<file path="config.mk">
export PLATFORM = ihp-sg13g2
export DESIGN_NAME = sfr_apb_bridge_flat
export DESIGN_NICKNAME = d
export VERILOG_FILES = /design/src/rtl/sfr_apb_bridge_if.sv /design/src/rtl/sfr_apb_bridge.sv /design/src/flat_wrapper.sv
export SDC_FILE = /design/constraint.sdc
export NUM_CORES = 1
export LEC_CHECK = 0
export ABC_CLOCK_PERIOD_IN_PS = 1750
export BUFFER_PORTS_ARGS = -buffer_cell sg13g2_buf_4
export CAP_MARGIN = 10
export CORE_UTILIZATION = 30
export DETAILED_ROUTE_END_ITERATION = 7
export GPL_TIMING_DRIVEN = 1
export PLACE_DENSITY = 0.59
export SLEW_MARGIN = 10
export SYNTH_ARGS = -nofsm -noshare
export SYNTH_HDL_FRONTEND = slang
export SYNTH_SLANG_ARGS = --single-unit
</file>
<file path="constraint.sdc">
create_clock -name clk -period 1.75 [get_ports clk]
set_clock_uncertainty 0.2 [all_clocks]
set_input_delay 0.35 -clock clk [delete_from_list [all_inputs] [get_ports clk]]
set_output_delay 0.35 -clock clk [all_outputs]
set_load 0.05 [all_outputs]
</file>
<file path="src/rtl/sfr_apb_bridge_if.sv">
// APB3 slave and SFR-bank master signals handled by sfr_apb_bridge.
// The slave modport is the bridge's view; master is the upstream/bank environment.
interface sfr_apb_bridge_if #(
   parameter int ADDR_WIDTH = 8,
   parameter int DATA_WIDTH = 8
);
   logic                  psel;
   logic                  penable;
   logic                  pwrite;
   logic [ADDR_WIDTH-1:0] paddr;
   logic [DATA_WIDTH-1:0] pwdata;
   logic [DATA_WIDTH-1:0] prdata;
   logic                  pready;
   logic                  pslverr;
   logic [ADDR_WIDTH-1:0] sfr_address;
   logic [DATA_WIDTH-1:0] sfr_write_data;
   logic                  sfr_we;
   logic                  sfr_re;
   logic [DATA_WIDTH-1:0] sfr_read_data;

   modport slave (
      input  psel, penable, pwrite, paddr, pwdata, sfr_read_data,
      output prdata, pready, pslverr, sfr_address, sfr_write_data, sfr_we, sfr_re
   );

   modport master (
      output psel, penable, pwrite, paddr, pwdata, sfr_read_data,
      input  prdata, pready, pslverr, sfr_address, sfr_write_data, sfr_we, sfr_re
   );
endinterface

</file>
<file path="src/rtl/sfr_apb_bridge.sv">
// APB3 slave to SFR-bank bridge: one SFR strobe per APB transfer, fixed read
// latency, PSLVERR on out-of-range addresses, saturating error counter.
module sfr_apb_bridge #(
   parameter int          ADDR_WIDTH = 8,
   parameter int          DATA_WIDTH = 8,
   parameter int unsigned NUM_REGS   = 256,
   parameter int          RD_LATENCY = 1
) (
   input  logic                    clk,
   input  logic                    reset,
   sfr_apb_bridge_if.slave         bus,
   output logic [7:0]              err_count
);
   localparam logic [1:0] S_IDLE  = 2'd0;
   localparam logic [1:0] S_WRITE = 2'd1;
   localparam logic [1:0] S_READ  = 2'd2;
   localparam logic [1:0] S_DONE  = 2'd3;
   localparam logic [3:0] RD_CNT  = 4'(RD_LATENCY - 1);

   logic [1:0] state;
   logic [3:0] cnt;
   logic       setup;
   logic       addr_err;
   logic       start_err;

   assign setup     = bus.psel && !bus.penable;
   assign addr_err  = 32'(bus.paddr) >= NUM_REGS;
   // An access phase seen while idle has no setup behind it: answer with an error.
   assign start_err = bus.psel && (bus.penable || addr_err);

   always_ff @(posedge clk or negedge reset) begin
      if (!reset) begin
         state              <= S_IDLE;
         cnt                <= '0;
         err_count          <= '0;
         bus.prdata         <= '0;
         bus.pready         <= 1'b0;
         bus.pslverr        <= 1'b0;
         bus.sfr_address    <= '0;
         bus.sfr_write_data <= '0;
         bus.sfr_we         <= 1'b0;
         bus.sfr_re         <= 1'b0;
      end else begin
         case (state)
            S_IDLE: begin
               if (start_err) begin
                  state       <= S_DONE;
                  bus.pready  <= 1'b1;
                  bus.pslverr <= 1'b1;
                  bus.prdata  <= '0;
                  if (err_count != 8'hFF) err_count <= err_count + 8'd1;
               end else if (setup && bus.pwrite) begin
                  state              <= S_WRITE;
                  bus.sfr_we         <= 1'b1;
                  bus.sfr_address    <= bus.paddr;
                  bus.sfr_write_data <= bus.pwdata;
               end else if (setup) begin
                  state           <= S_READ;
                  bus.sfr_re      <= 1'b1;
                  bus.sfr_address <= bus.paddr;
                  cnt             <= RD_CNT;
               end
            end
            S_WRITE: begin
               bus.sfr_we <= 1'b0;
               if (!bus.psel) begin
                  state <= S_IDLE;
               end else begin
                  state      <= S_DONE;
                  bus.pready <= 1'b1;
               end
            end
            S_READ: begin
               if (!bus.psel) begin
                  state      <= S_IDLE;
                  bus.sfr_re <= 1'b0;
               end else if (cnt != 4'd0) begin
                  cnt <= cnt - 4'd1;
               end else begin
                  state      <= S_DONE;
                  bus.sfr_re <= 1'b0;
                  bus.pready <= 1'b1;
                  bus.prdata <= bus.sfr_read_data;
               end
            end
            default: begin
               state       <= S_IDLE;
               bus.pready  <= 1'b0;
               bus.pslverr <= 1'b0;
            end
         endcase
      end
   end
endmodule

</file>
<file path="src/flat_wrapper.sv">
// flat-port wrapper written by rule: the top's interface ports become plain ports
module sfr_apb_bridge_flat 
#(
   parameter int          ADDR_WIDTH = 8,
   parameter int          DATA_WIDTH = 8,
   parameter int unsigned NUM_REGS   = 256,
   parameter int          RD_LATENCY = 1
)
  (clk, reset, err_count, bus_psel, bus_penable, bus_pwrite, bus_paddr, bus_pwdata, bus_sfr_read_data, bus_prdata, bus_pready, bus_pslverr, bus_sfr_address, bus_sfr_write_data, bus_sfr_we, bus_sfr_re);
  sfr_apb_bridge_if #(.ADDR_WIDTH(ADDR_WIDTH), .DATA_WIDTH(DATA_WIDTH)) bus_i ();
  input  logic clk;
  input  logic reset;
  output logic [7:0] err_count;
  input wire logic [$bits(bus_i.psel)-1:0] bus_psel;
  input wire logic [$bits(bus_i.penable)-1:0] bus_penable;
  input wire logic [$bits(bus_i.pwrite)-1:0] bus_pwrite;
  input wire logic [$bits(bus_i.paddr)-1:0] bus_paddr;
  input wire logic [$bits(bus_i.pwdata)-1:0] bus_pwdata;
  input wire logic [$bits(bus_i.sfr_read_data)-1:0] bus_sfr_read_data;
  output wire logic [$bits(bus_i.prdata)-1:0] bus_prdata;
  output wire logic [$bits(bus_i.pready)-1:0] bus_pready;
  output wire logic [$bits(bus_i.pslverr)-1:0] bus_pslverr;
  output wire logic [$bits(bus_i.sfr_address)-1:0] bus_sfr_address;
  output wire logic [$bits(bus_i.sfr_write_data)-1:0] bus_sfr_write_data;
  output wire logic [$bits(bus_i.sfr_we)-1:0] bus_sfr_we;
  output wire logic [$bits(bus_i.sfr_re)-1:0] bus_sfr_re;
  assign bus_i.psel = bus_psel;
  assign bus_i.penable = bus_penable;
  assign bus_i.pwrite = bus_pwrite;
  assign bus_i.paddr = bus_paddr;
  assign bus_i.pwdata = bus_pwdata;
  assign bus_i.sfr_read_data = bus_sfr_read_data;
  assign bus_prdata = bus_i.prdata;
  assign bus_pready = bus_i.pready;
  assign bus_pslverr = bus_i.pslverr;
  assign bus_sfr_address = bus_i.sfr_address;
  assign bus_sfr_write_data = bus_i.sfr_write_data;
  assign bus_sfr_we = bus_i.sfr_we;
  assign bus_sfr_re = bus_i.sfr_re;
  sfr_apb_bridge #(.ADDR_WIDTH(ADDR_WIDTH), .DATA_WIDTH(DATA_WIDTH), .NUM_REGS(NUM_REGS), .RD_LATENCY(RD_LATENCY)) u_core (.clk(clk), .reset(reset), .bus(bus_i), .err_count(err_count));
endmodule
</file>
Yosys cells after proc, flatten, opt, wreduce, memory -nomap -nowiden:

Cells that the tools add are included.

* add/subtract/negate cells: 2
* multiply operators: 0
* divide/modulo/power cells: 0
* $lt $le $gt $ge: 0
* equal/unequal tests: 14
* shift operators: 0
* multiplexer cells: 34
* bitwise gates (word level): 2
* reductions and logical operators: 20

Operator list (count)
* 8-bit two-way mux: 5
* 4-bit two-way mux: 5
* 8-bit one-hot mux with 2 select lines: 1
* 2-bit two-way mux: 6
* 3-bit AND reduction: 4
* 1-bit two-way mux: 11
* 2-bit != test (second input constant): 5
* 8-bit by 1-bit adder with 8-bit output (second input constant): 1
* 2-bit by 1-bit != test with 1-bit output (second input constant): 4
* 8-bit != test (second input constant): 1
* 4-bit one-hot mux with 2 select lines: 1
* 4-bit AND reduction: 2
* 1-bit one-hot mux with 2 select lines: 3
* 2-bit one-hot mux with 3 select lines: 1
* 6-bit AND reduction: 1
* 2-bit nonzero test: 3
* 5-bit AND reduction: 1
* 4-bit by 1-bit != test with 1-bit output (second input constant): 1
* 2-bit AND reduction: 2
* 4-bit nonzero test: 1
* 4-bit by 1-bit subtractor with 4-bit output (second input constant): 1
* 1-bit logical AND: 3
* 3-bit != test (second input constant): 1
* 1-bit one-hot mux with 3 select lines: 1
* 6 further kinds: 7

* bits in registers: 42
* latch bits: 0
* memory bits (writable): 0
* ROM bits: 0
* memories kept: 0

Depth between registers and ports, before layout:

Gate-level depths: netlist (run 1).

* depth after elaboration: 6
* gate-level depth with buffers: 7
* gate-level depth less buffers: 4

Least setup slack after synthesis (run 1):

OpenSTA, ideal clock, no wires.

* kind: input to register
* start point: input bus_penable
* end point: register u_core.bus.sfr_write_data[0] (netlist name)
* library setup time: 0.121 ns
* data arrival time: 0.881 ns
* required time: 1.429 ns
* slack: 0.548 ns
* stages on the path: 5
* buffers on the path: 2
* path through: nand3b_1 buf_4 or2_1 buf_4 mux2_1

* word-level cells in the longest chain between the ends: 4
* elaborated cells between the ends (all ways): 6
* classes of those cells: bitwise (1); reduce/logical (5)

Ends and longest elaborated chain
* from (decl): RTL line flat_wrapper.sv:15 `input wire logic [$bits(bus_i.penable)-1:0] bus_penable;`
* 1-bit zero test: RTL line sfr_apb_bridge.sv:26 `assign setup = bus.psel && !bus.penable;`
* 1-bit logical AND: RTL line sfr_apb_bridge.sv:26
* 1-bit logical AND: RTL line sfr_apb_bridge.sv:52 `end else if (setup && bus.pwrite) begin`
* 3-bit AND reduction (no source line) *

Every way passes the cells marked *; elsewhere a longest branch is shown, timed or not.
A chain may end at the register's enable or synchronous reset.

Worst setup path after layout (run 1):

* start point: register u_core.state[1]
* end point: register u_core.bus.prdata[3] (netlist name)

* word-level cells in the longest chain between the ends: 3
* elaborated cells between the ends (all ways): 8
* classes of those cells: eq/ne (4); mux (1); reduce/logical (3)

Ends and longest elaborated chain
* from (decl): RTL line sfr_apb_bridge.sv:20 `logic [1:0] state;`
* from (signal assigned): RTL line sfr_apb_bridge.sv:33 `state <= S_IDLE;`
* from (signal assigned): RTL line sfr_apb_bridge.sv:47 `state <= S_DONE;`
* from (signal assigned): RTL line sfr_apb_bridge.sv:53 `state <= S_WRITE;`
* 2-bit equality test / 2-bit zero test (equally long branches): RTL line sfr_apb_bridge.sv:44 `case (state)`
* 2-bit != test (no source line), or another cell as far along
* 4-bit AND reduction (no source line)

Several ways; a longest one is shown, not always the timed one.

==> metrics.md, run 1 <==
| Metric | Value |
|---|---|
| Status | `complete, no violations` |
| Routed WL per cell | `24.8 um` |
| Hold crit path type | `in2reg` |
| Die area | `19900 um2` |
| Share of the yosys chip area belonging to registers | `60.8%` |
| Vias in the first global route | `1536` |
| Overall power | `0.00287 W` |
| I/O Buffers | `64` |
| Lkg Pwr | `421 nW` |
| Unrepaired setup endpoints after global routing | `no` |
| IO Count | `65` |
| Max-cap violations | `0` |
| Worst-margin pin slew | `298 ps` |
| Pins over their fanout limit | `0` |
| Crit path cell chain | `buf_1 > nor2b_1 > nand3_1 > buf_1 > nand3_1 > o21ai_1` |
| Critical path endpoint category | `flop` |
| Fill cells | `667` |
| Antenna Violating Nets Remaining | `0` |
| Chip Width | `141 um` |
| DRT iter0 DRCs | `77` |
| Inst Count DP | `235` |
| Initial antenna violation count | `0` |
| Hold slack | `90.4 ps` |
| CP delay by family, top | `simple AND/OR/NAND/NOR gates` |
| H-Tree Depth | `3` |
| Commonest register cell after synthesis | `dfrbpq_1` |
| CTS Sinks | `42` |
| Via Count | `1423` |
| Fin. max-slew vios | `0` |
| WP buf/inv | `2` |
| Most frequent cells after synthesis | `dfrbpq_1 (42), mux2_1 (21), o21ai_1 (16), inv_1 (14), nand3_1 (14)` |
| Total grt overflow | `0` |
| Worst Setup Start Kind | `flop` |
| Syn-to-layout area delta | `32.9%` |
| Critical path required time | `1660 ps` |
| Critical Path Source | `u_core.state[1]$_DFFE_PN0P_` |
| Syn_area_per_cell | `20.8 um2` |
| Vias per cell | `5.69` |
| Crit Reg-Reg Startpoint | `u_core.state[1]$_DFFE_PN0P_` |
| Flop2flop setup slack | `330 ps` |
| Post-CTS Setup Bufs | `0` |
| Synth area leader | `dfrbpq_1` |
| Post-Syn Instances | `163` |
| Hold-fix buffers, CTS | `0` |
| Reg2reg end | `u_core.bus.prdata[3]$_DFFE_PN0P_` |
| Max-slew headroom | `88.1%` |
| Clock Tree Buf Depth | `2` |
| Post-Route WL | `6200 um` |
| Worst vdd ir | `0.00498 V` |
| Critical path arrival | `1330 ps` |
| Yosys warnings | `1` |
| TritonCTS clock tree | `built` |
| Total track usage | `4.56%` |
| Max FO, Critical Path | `8` |
| Critical Path Sink | `u_core.bus.prdata[3]$_DFFE_PN0P_` |
| Tcrit/Tclk final | `81.2%` |
| Reg2Reg Depth | `6` |
| Util after Layout | `41.7%` |
| Slowest cell delay on critical path | `260 ps` |
| CP Depth | `6` |
| # setup viols final | `0` |
| Chip height | `141 um` |
| Nets | `275` |
| CTS Root Cell | `buf_4` |
| ANT cells | `0` |
| Worst-skew pair later-pin latency | `230 ps` |
| First-pass GRT wire length | `9820 um` |
| CORE AREA | `10800 um2` |
| Top-area cell type share of the netlist area | `60.8%` |
| TritonCTS buffer count | `9` |
| PwrDens | `637 nW/um2` |
| Syn_nets | `192` |
| Drt pass-1 iters | `4` |
| Placer Congestion | `0.505` |
| Tap Count | `0` |
| CTS resizes | `0` |
| Crit Path Category | `reg2reg` |
| Fmax | `704 MHz` |
| Final setup TNS | `0 ps` |
| Worst path slowest cell | `nand3_1` |
| FF+latch count, synth | `42` |
| Layout Cells excl Fill | `250` |
| Post-synth cell types | `24` |
| Initial Util | `31.4%` |
| Leading post-synthesis cells by cell area | `dfrbpq_1 (61%), mux2_1 (11%), o21ai_1 (4.3%), nand3_1 (3.8%), inv_1 (2.3%)` |
| Min cycle time layout | `1420 ps` |
| Largest net degree at the start of global routing | `9` |
| Mapped cell area | `3390 um2` |
| Drt drc | `0` |
| Worst-path clk slew | `50 ps` |
| Share of cells above drive strength 1 | `31.2%` |
| Hpwl dp | `4890 um` |
| Fin. Hold Viols | `0` |
| Row Count | `27` |
| Most common cell in the synthesized netlist | `dfrbpq_1` |
[cell usage in the layout (no fill, tap or decap), types with 5 or more instances in the layout]
| cell type | Yosys | layout |
|---|---|---|
| buf_1 | 0 | 12 |
| a21oi_1 | 6 | 6 |
| nand3_1 | 14 | 14 |
| nor2_1 | 5 | 5 |
| mux2_1 | 21 | 21 |
| o21ai_1 | 16 | 16 |
| buf_4 | 3 | 73 |
| nand2_1 | 8 | 8 |
| inv_1 | 14 | 20 |
| a21o_1 | 5 | 5 |
| dfrbpq_1 | 42 | 42 |
[worst reg2reg max path, delay by kind of cell, from the launching register on]
kind / cells / stage delay [ps]
buffers and inverters: 2 / 340
DFF: 1 / 220
AOI/OAI and AO/OA: 1 / 50
and+or+nand+nor: 3 / 500
[where the power goes]
group,switching (W),internal [W]
combinational,0.000463,0.000319
clock,0.000216,0.000199
sequential,0.000112,0.00156
[per-layer routing]
metal   wire [um]  track usage, %  share of wire (%)
Metal2       2860            10.1                 46
Metal3       3240            8.28                 52
Metal4        108               0                1.7
Metal5          0               0                  0
[through the flow]
stage | instance area [um2] | setup WS, ps
floorplan | 3390 | 548
global placement | 4330 | 301
detailed placement | 4330 | 300
CTS | 4500 | 317
global route | 4500 | 196
finish | 4500 | 329
[layout make-up]
type                            instances  area [um2]  area share [%]
Sequential cell                        42        2060            45.7
Timing Repair Buffer                   78        1030            23.0
Clock inverter                          6        32.7           0.726
Multi-Input combinational cell        101        1170            25.9
Clock buffer                            9         131            2.90
Inverter                               14        76.2            1.69
[worst min-delay path by stage]
stage                     slack (ps)  depth (start not counted)                             start                          endpoint
after CTS                         80                          3              bus_sfr_read_data[4]  u_core.bus.prdata[4]$_DFFE_PN0P_
final                             90                          3              bus_sfr_read_data[2]  u_core.bus.prdata[2]$_DFFE_PN0P_
after floorplan                   80                          1         u_core.cnt[3]$_DFFE_PN0P_         u_core.cnt[3]$_DFFE_PN0P_
after detailed placement          90                          2  u_core.bus.prdata[1]$_DFFE_PN0P_  u_core.bus.prdata[1]$_DFFE_PN0P_
after global placement            90                          2  u_core.bus.prdata[2]$_DFFE_PN0P_  u_core.bus.prdata[2]$_DFFE_PN0P_
after global routing              70                          3              bus_sfr_read_data[4]  u_core.bus.prdata[4]$_DFFE_PN0P_
[flip-flops by register name, summed over array words and instances, names as in the netlist]
register,count
u_core.bus.prdata,8
u_core.bus.pready,1
u_core.bus.pslverr,1
u_core.bus.sfr_address,8
u_core.bus.sfr_re,1
u_core.bus.sfr_we,1
u_core.bus.sfr_write_data,8
u_core.cnt,4
u_core.err_count,8
u_core.state,2
[logic make-up (layout without fill, tap and decap cells)]
logic type	Yosys count	count (layout)	synth area share, %
simple gates	52	52	15.0
flops	42	42	60.8
mux	21	21	11.3
compound gates	28	28	8.20
buf+inv	20	107	4.77
Note: power is estimated with default switching activity, not from simulation.
==> run 2: changes to the inputs <==
--- a/config.mk
+++ b/config.mk
@@ -5,7 +5,7 @@
 export SDC_FILE = /design/constraint.sdc
 export NUM_CORES = 1
 export LEC_CHECK = 0
-export ABC_CLOCK_PERIOD_IN_PS = 1750
+export ABC_CLOCK_PERIOD_IN_PS = 1400
 export BUFFER_PORTS_ARGS = -buffer_cell sg13g2_buf_4
 export CAP_MARGIN = 10
 export CORE_UTILIZATION = 30
==> constraint.sdc (replaced) <==
create_clock -name clk -period 1.4 [get_ports clk]
set_clock_uncertainty 0.2 [all_clocks]
set_input_delay 0.28 -clock clk [delete_from_list [all_inputs] [get_ports clk]]
set_output_delay 0.28 -clock clk [all_outputs]
set_load 0.05 [all_outputs]
==> run 2 against run 1 <==
Effect of this change: clock power rose by 25%; largest power group unchanged; sequential share of layout area decreased by 0.51 points; cell area is 1.1% higher; count of clock-buffer cells in the layout unchanged; sequential cell count stayed put; utilization rose by 0.47 points; wire length is 3.4% higher; first-iteration DRC count grew 26%.
==> metrics.md, run 2 (synthesis gave the netlist of run 1 again) <==
| Metric | Value |
|---|---|
| Status | `complete, no violations` |
| Post-Route WL | `6410 um (+3.4%)` |
| Drt drc | `0 (unchanged)` |
| Share of cells above drive strength 1 | `31.4% (+0.17 points)` |
| Nets | `280 (+1.8%)` |
| Max-cap violations | `0 (unchanged)` |
| Routed WL per cell | `25.1 um (+1.4%)` |
| Tap Count | `0 (unchanged)` |
| Lkg Pwr | `420 nW (-0.25%)` |
| Largest net degree at the start of global routing | `9 (unchanged)` |
| Crit path cell chain | `nor2_2 > nand3_1 > buf_4 > nor4_2 > mux2_1` |
| Crit Reg-Reg Startpoint | `u_core.state[1]$_DFFE_PN0P_` |
| Initial antenna violation count | `0 (unchanged)` |
| TritonCTS clock tree | `built` |
| Dpl ws | `82.1 ps (-218 ps)` |
| Util after Layout | `42.2% (+0.47 points)` |
| Fmax | `780 MHz (+11%)` |
| Drt pass-1 iters | `4 (unchanged)` |
| Chip height | `141 um (unchanged)` |
| Critical path required time | `1310 ps (-350 ps)` |
| Final worst setup slack | `117 ps (-212 ps)` |
| Min-delay src | `bus_sfr_read_data[0]` |
| Most frequent cells in the layout | `buf_4 (75), dfrbpq_1 (42), mux2_1 (21), inv_1 (20), o21ai_1 (16)` |
| Placer Congestion | `0.506 (+0.20%)` |
| Fin. Hold Viols | `0 (unchanged)` |
| Die area | `19900 um2 (unchanged)` |
| Metal4 WL | `79 um (-27%)` |
| H-Tree Depth | `3 (unchanged)` |
| Min cycle time layout | `1280 ps (-138 ps)` |
| # setup viols final | `0 (unchanged)` |
| Via Count | `1446 (+1.6%)` |
| Vias per cell | `5.67 (-0.38%)` |
| CTS Sinks | `42 (unchanged)` |
| WP buf/inv | `1 (-1)` |
| ANT cells | `0 (unchanged)` |
| WL Metal2 | `3100 um (+8.7%)` |
| Worst vdd ir | `0.00667 V (+34%)` |
| Max FO, Critical Path | `7 (-1)` |
| Most common cell after layout, fill and taps aside | `buf_4` |
| CORE AREA | `10800 um2 (unchanged)` |
| Hold path cells | `3 (unchanged)` |
| Hpwl dp | `5110 um (+4.5%)` |
| Reg2Reg Depth | `5 (-1)` |
| DRT iter0 DRCs | `97 (+26%)` |
| CTS Root Cell | `buf_4` |
| Fill cells | `653 (-2.1%)` |
| PwrDens | `789 nW/um2 (+24%)` |
| WL Metal3 | `3230 um (-0.28%)` |
| Final setup TNS | `0 ps (unchanged)` |
| Antenna Violating Nets Remaining | `0 (unchanged)` |
| Initial Util | `31.4% (unchanged)` |
| Reg2reg end | `u_core.err_count[6]$_DFFE_PN0P_` |
| Hold crit path type | `in2reg` |
| First-pass GRT wire length | `9960 um (+1.4%)` |
| Syn-to-layout area delta | `34.4%` |
| TritonCTS buffer count | `9 (unchanged)` |
| CP delay by family, top | `simple AND/OR/NAND/NOR gates` |
| Hold slack | `25.1 ps (-65.3 ps)` |
| Max-slew headroom | `90.0% (+1.9 points)` |
| Worst-skew pair later-pin latency | `230 ps (about the same)` |
| Vias in the first global route | `1585 (+3.2%)` |
| Pins over their fanout limit | `0 (unchanged)` |
| Worst path slowest cell | `dfrbpq_1` |
| Critical path arrival | `1200 ps (-130 ps)` |
| Worst-margin pin slew | `250 ps (-47.8 ps)` |
| Worst hold endpoint | `u_core.bus.prdata[0]$_DFFE_PN0P_` |
| Worst Setup Start Kind | `flop` |
| Row Count | `27 (unchanged)` |
| I/O Buffers | `64 (unchanged)` |
| Critical path endpoint category | `flop` |
| Total track usage | `4.55% (-0.010 points)` |
| Chip Width | `141 um (unchanged)` |
| Total grt overflow | `0 (unchanged)` |
| Clock Tree Buf Depth | `2 (unchanged)` |
| Flop2flop setup slack | `120 ps (-210 ps)` |
| IO Count | `65 (unchanged)` |
| Slowest cell delay on critical path | `240 ps (-20 ps)` |
| Crit Path Category | `reg2reg` |
| Unrepaired setup endpoints after global routing | `no` |
| Tcrit/Tclk final | `91.6% (+10 points)` |
| Fin. max-slew vios | `0 (unchanged)` |
| Worst-path clk slew | `50 ps (about the same)` |
| CP Depth | `5 (-1)` |
==> run 2: power by group <==
group          switching, W  internal, W
Combinational      0.000584     0.000402
Clock              0.000270     0.000249
Sequential         0.000140      0.00194
==> run 2: repair_timing <==
item | CTS | global route
hold buffers | 0 | 0
gates resized for setup | 0 | 0
setup buffers | 0 | 1
setup endpoints to repair | 0 | 1
==> run 2: routing by layer <==
| metal | GRT usage, % | vias up | part of all wire [%] |
|---|---|---|---|
| Metal5 | 0 | - | 0 |
| Metal4 | 0 | 0 | 1.2 |
| Metal3 | 8.14 | 22 | 50 |
| Metal2 | 10.3 | 638 | 48 |
| Metal1 | - | 786 | - |
==> run 2: worst max path at each step <==
stage | from | to
floorplan | u_core.err_count[2]$_DFFE_PN0P_ | u_core.err_count[5]$_DFFE_PN0P_
global placement | bus_psel | u_core.cnt[1]$_DFFE_PN0P_
detailed placement | bus_psel | u_core.cnt[1]$_DFFE_PN0P_
CTS | u_core.state[1]$_DFFE_PN0P_ | u_core.err_count[6]$_DFFE_PN0P_
global route | u_core.state[1]$_DFFE_PN0P_ | u_core.bus.prdata[3]$_DFFE_PN0P_
finish | u_core.state[1]$_DFFE_PN0P_ | u_core.err_count[6]$_DFFE_PN0P_
==> run 2: tightest hold or removal path: cells and delay by family <==
kind	cells	cell delay, ps
AOI/OAI and AO/OA	1	50
buffers and inverters	2	90
==> run 2: area by class of cell <==
cell class,count,area (um2),area share [%]
clock buffer,9,131,2.87
clock inverter,6,32.7,0.718
multi-input combinational,101,1170,25.6
inverter,14,76.2,1.68
timing repair buffer,83,1090,23.9
sequential,42,2060,45.2
==> run 2: metrics by stage <==
stage | std cells | cell area, um2 | power (W)
2_1_floorplan | 163 | 3390 | 0.00267
3_3_place_gp | 239 | 4370 | 0.00310
3_5_place_dp | 239 | 4370 | 0.00310
4_1_cts | 254 | 4530 | 0.00363
5_1_grt | 255 | 4550 | 0.00374
6_report | 255 | 4550 | 0.00359
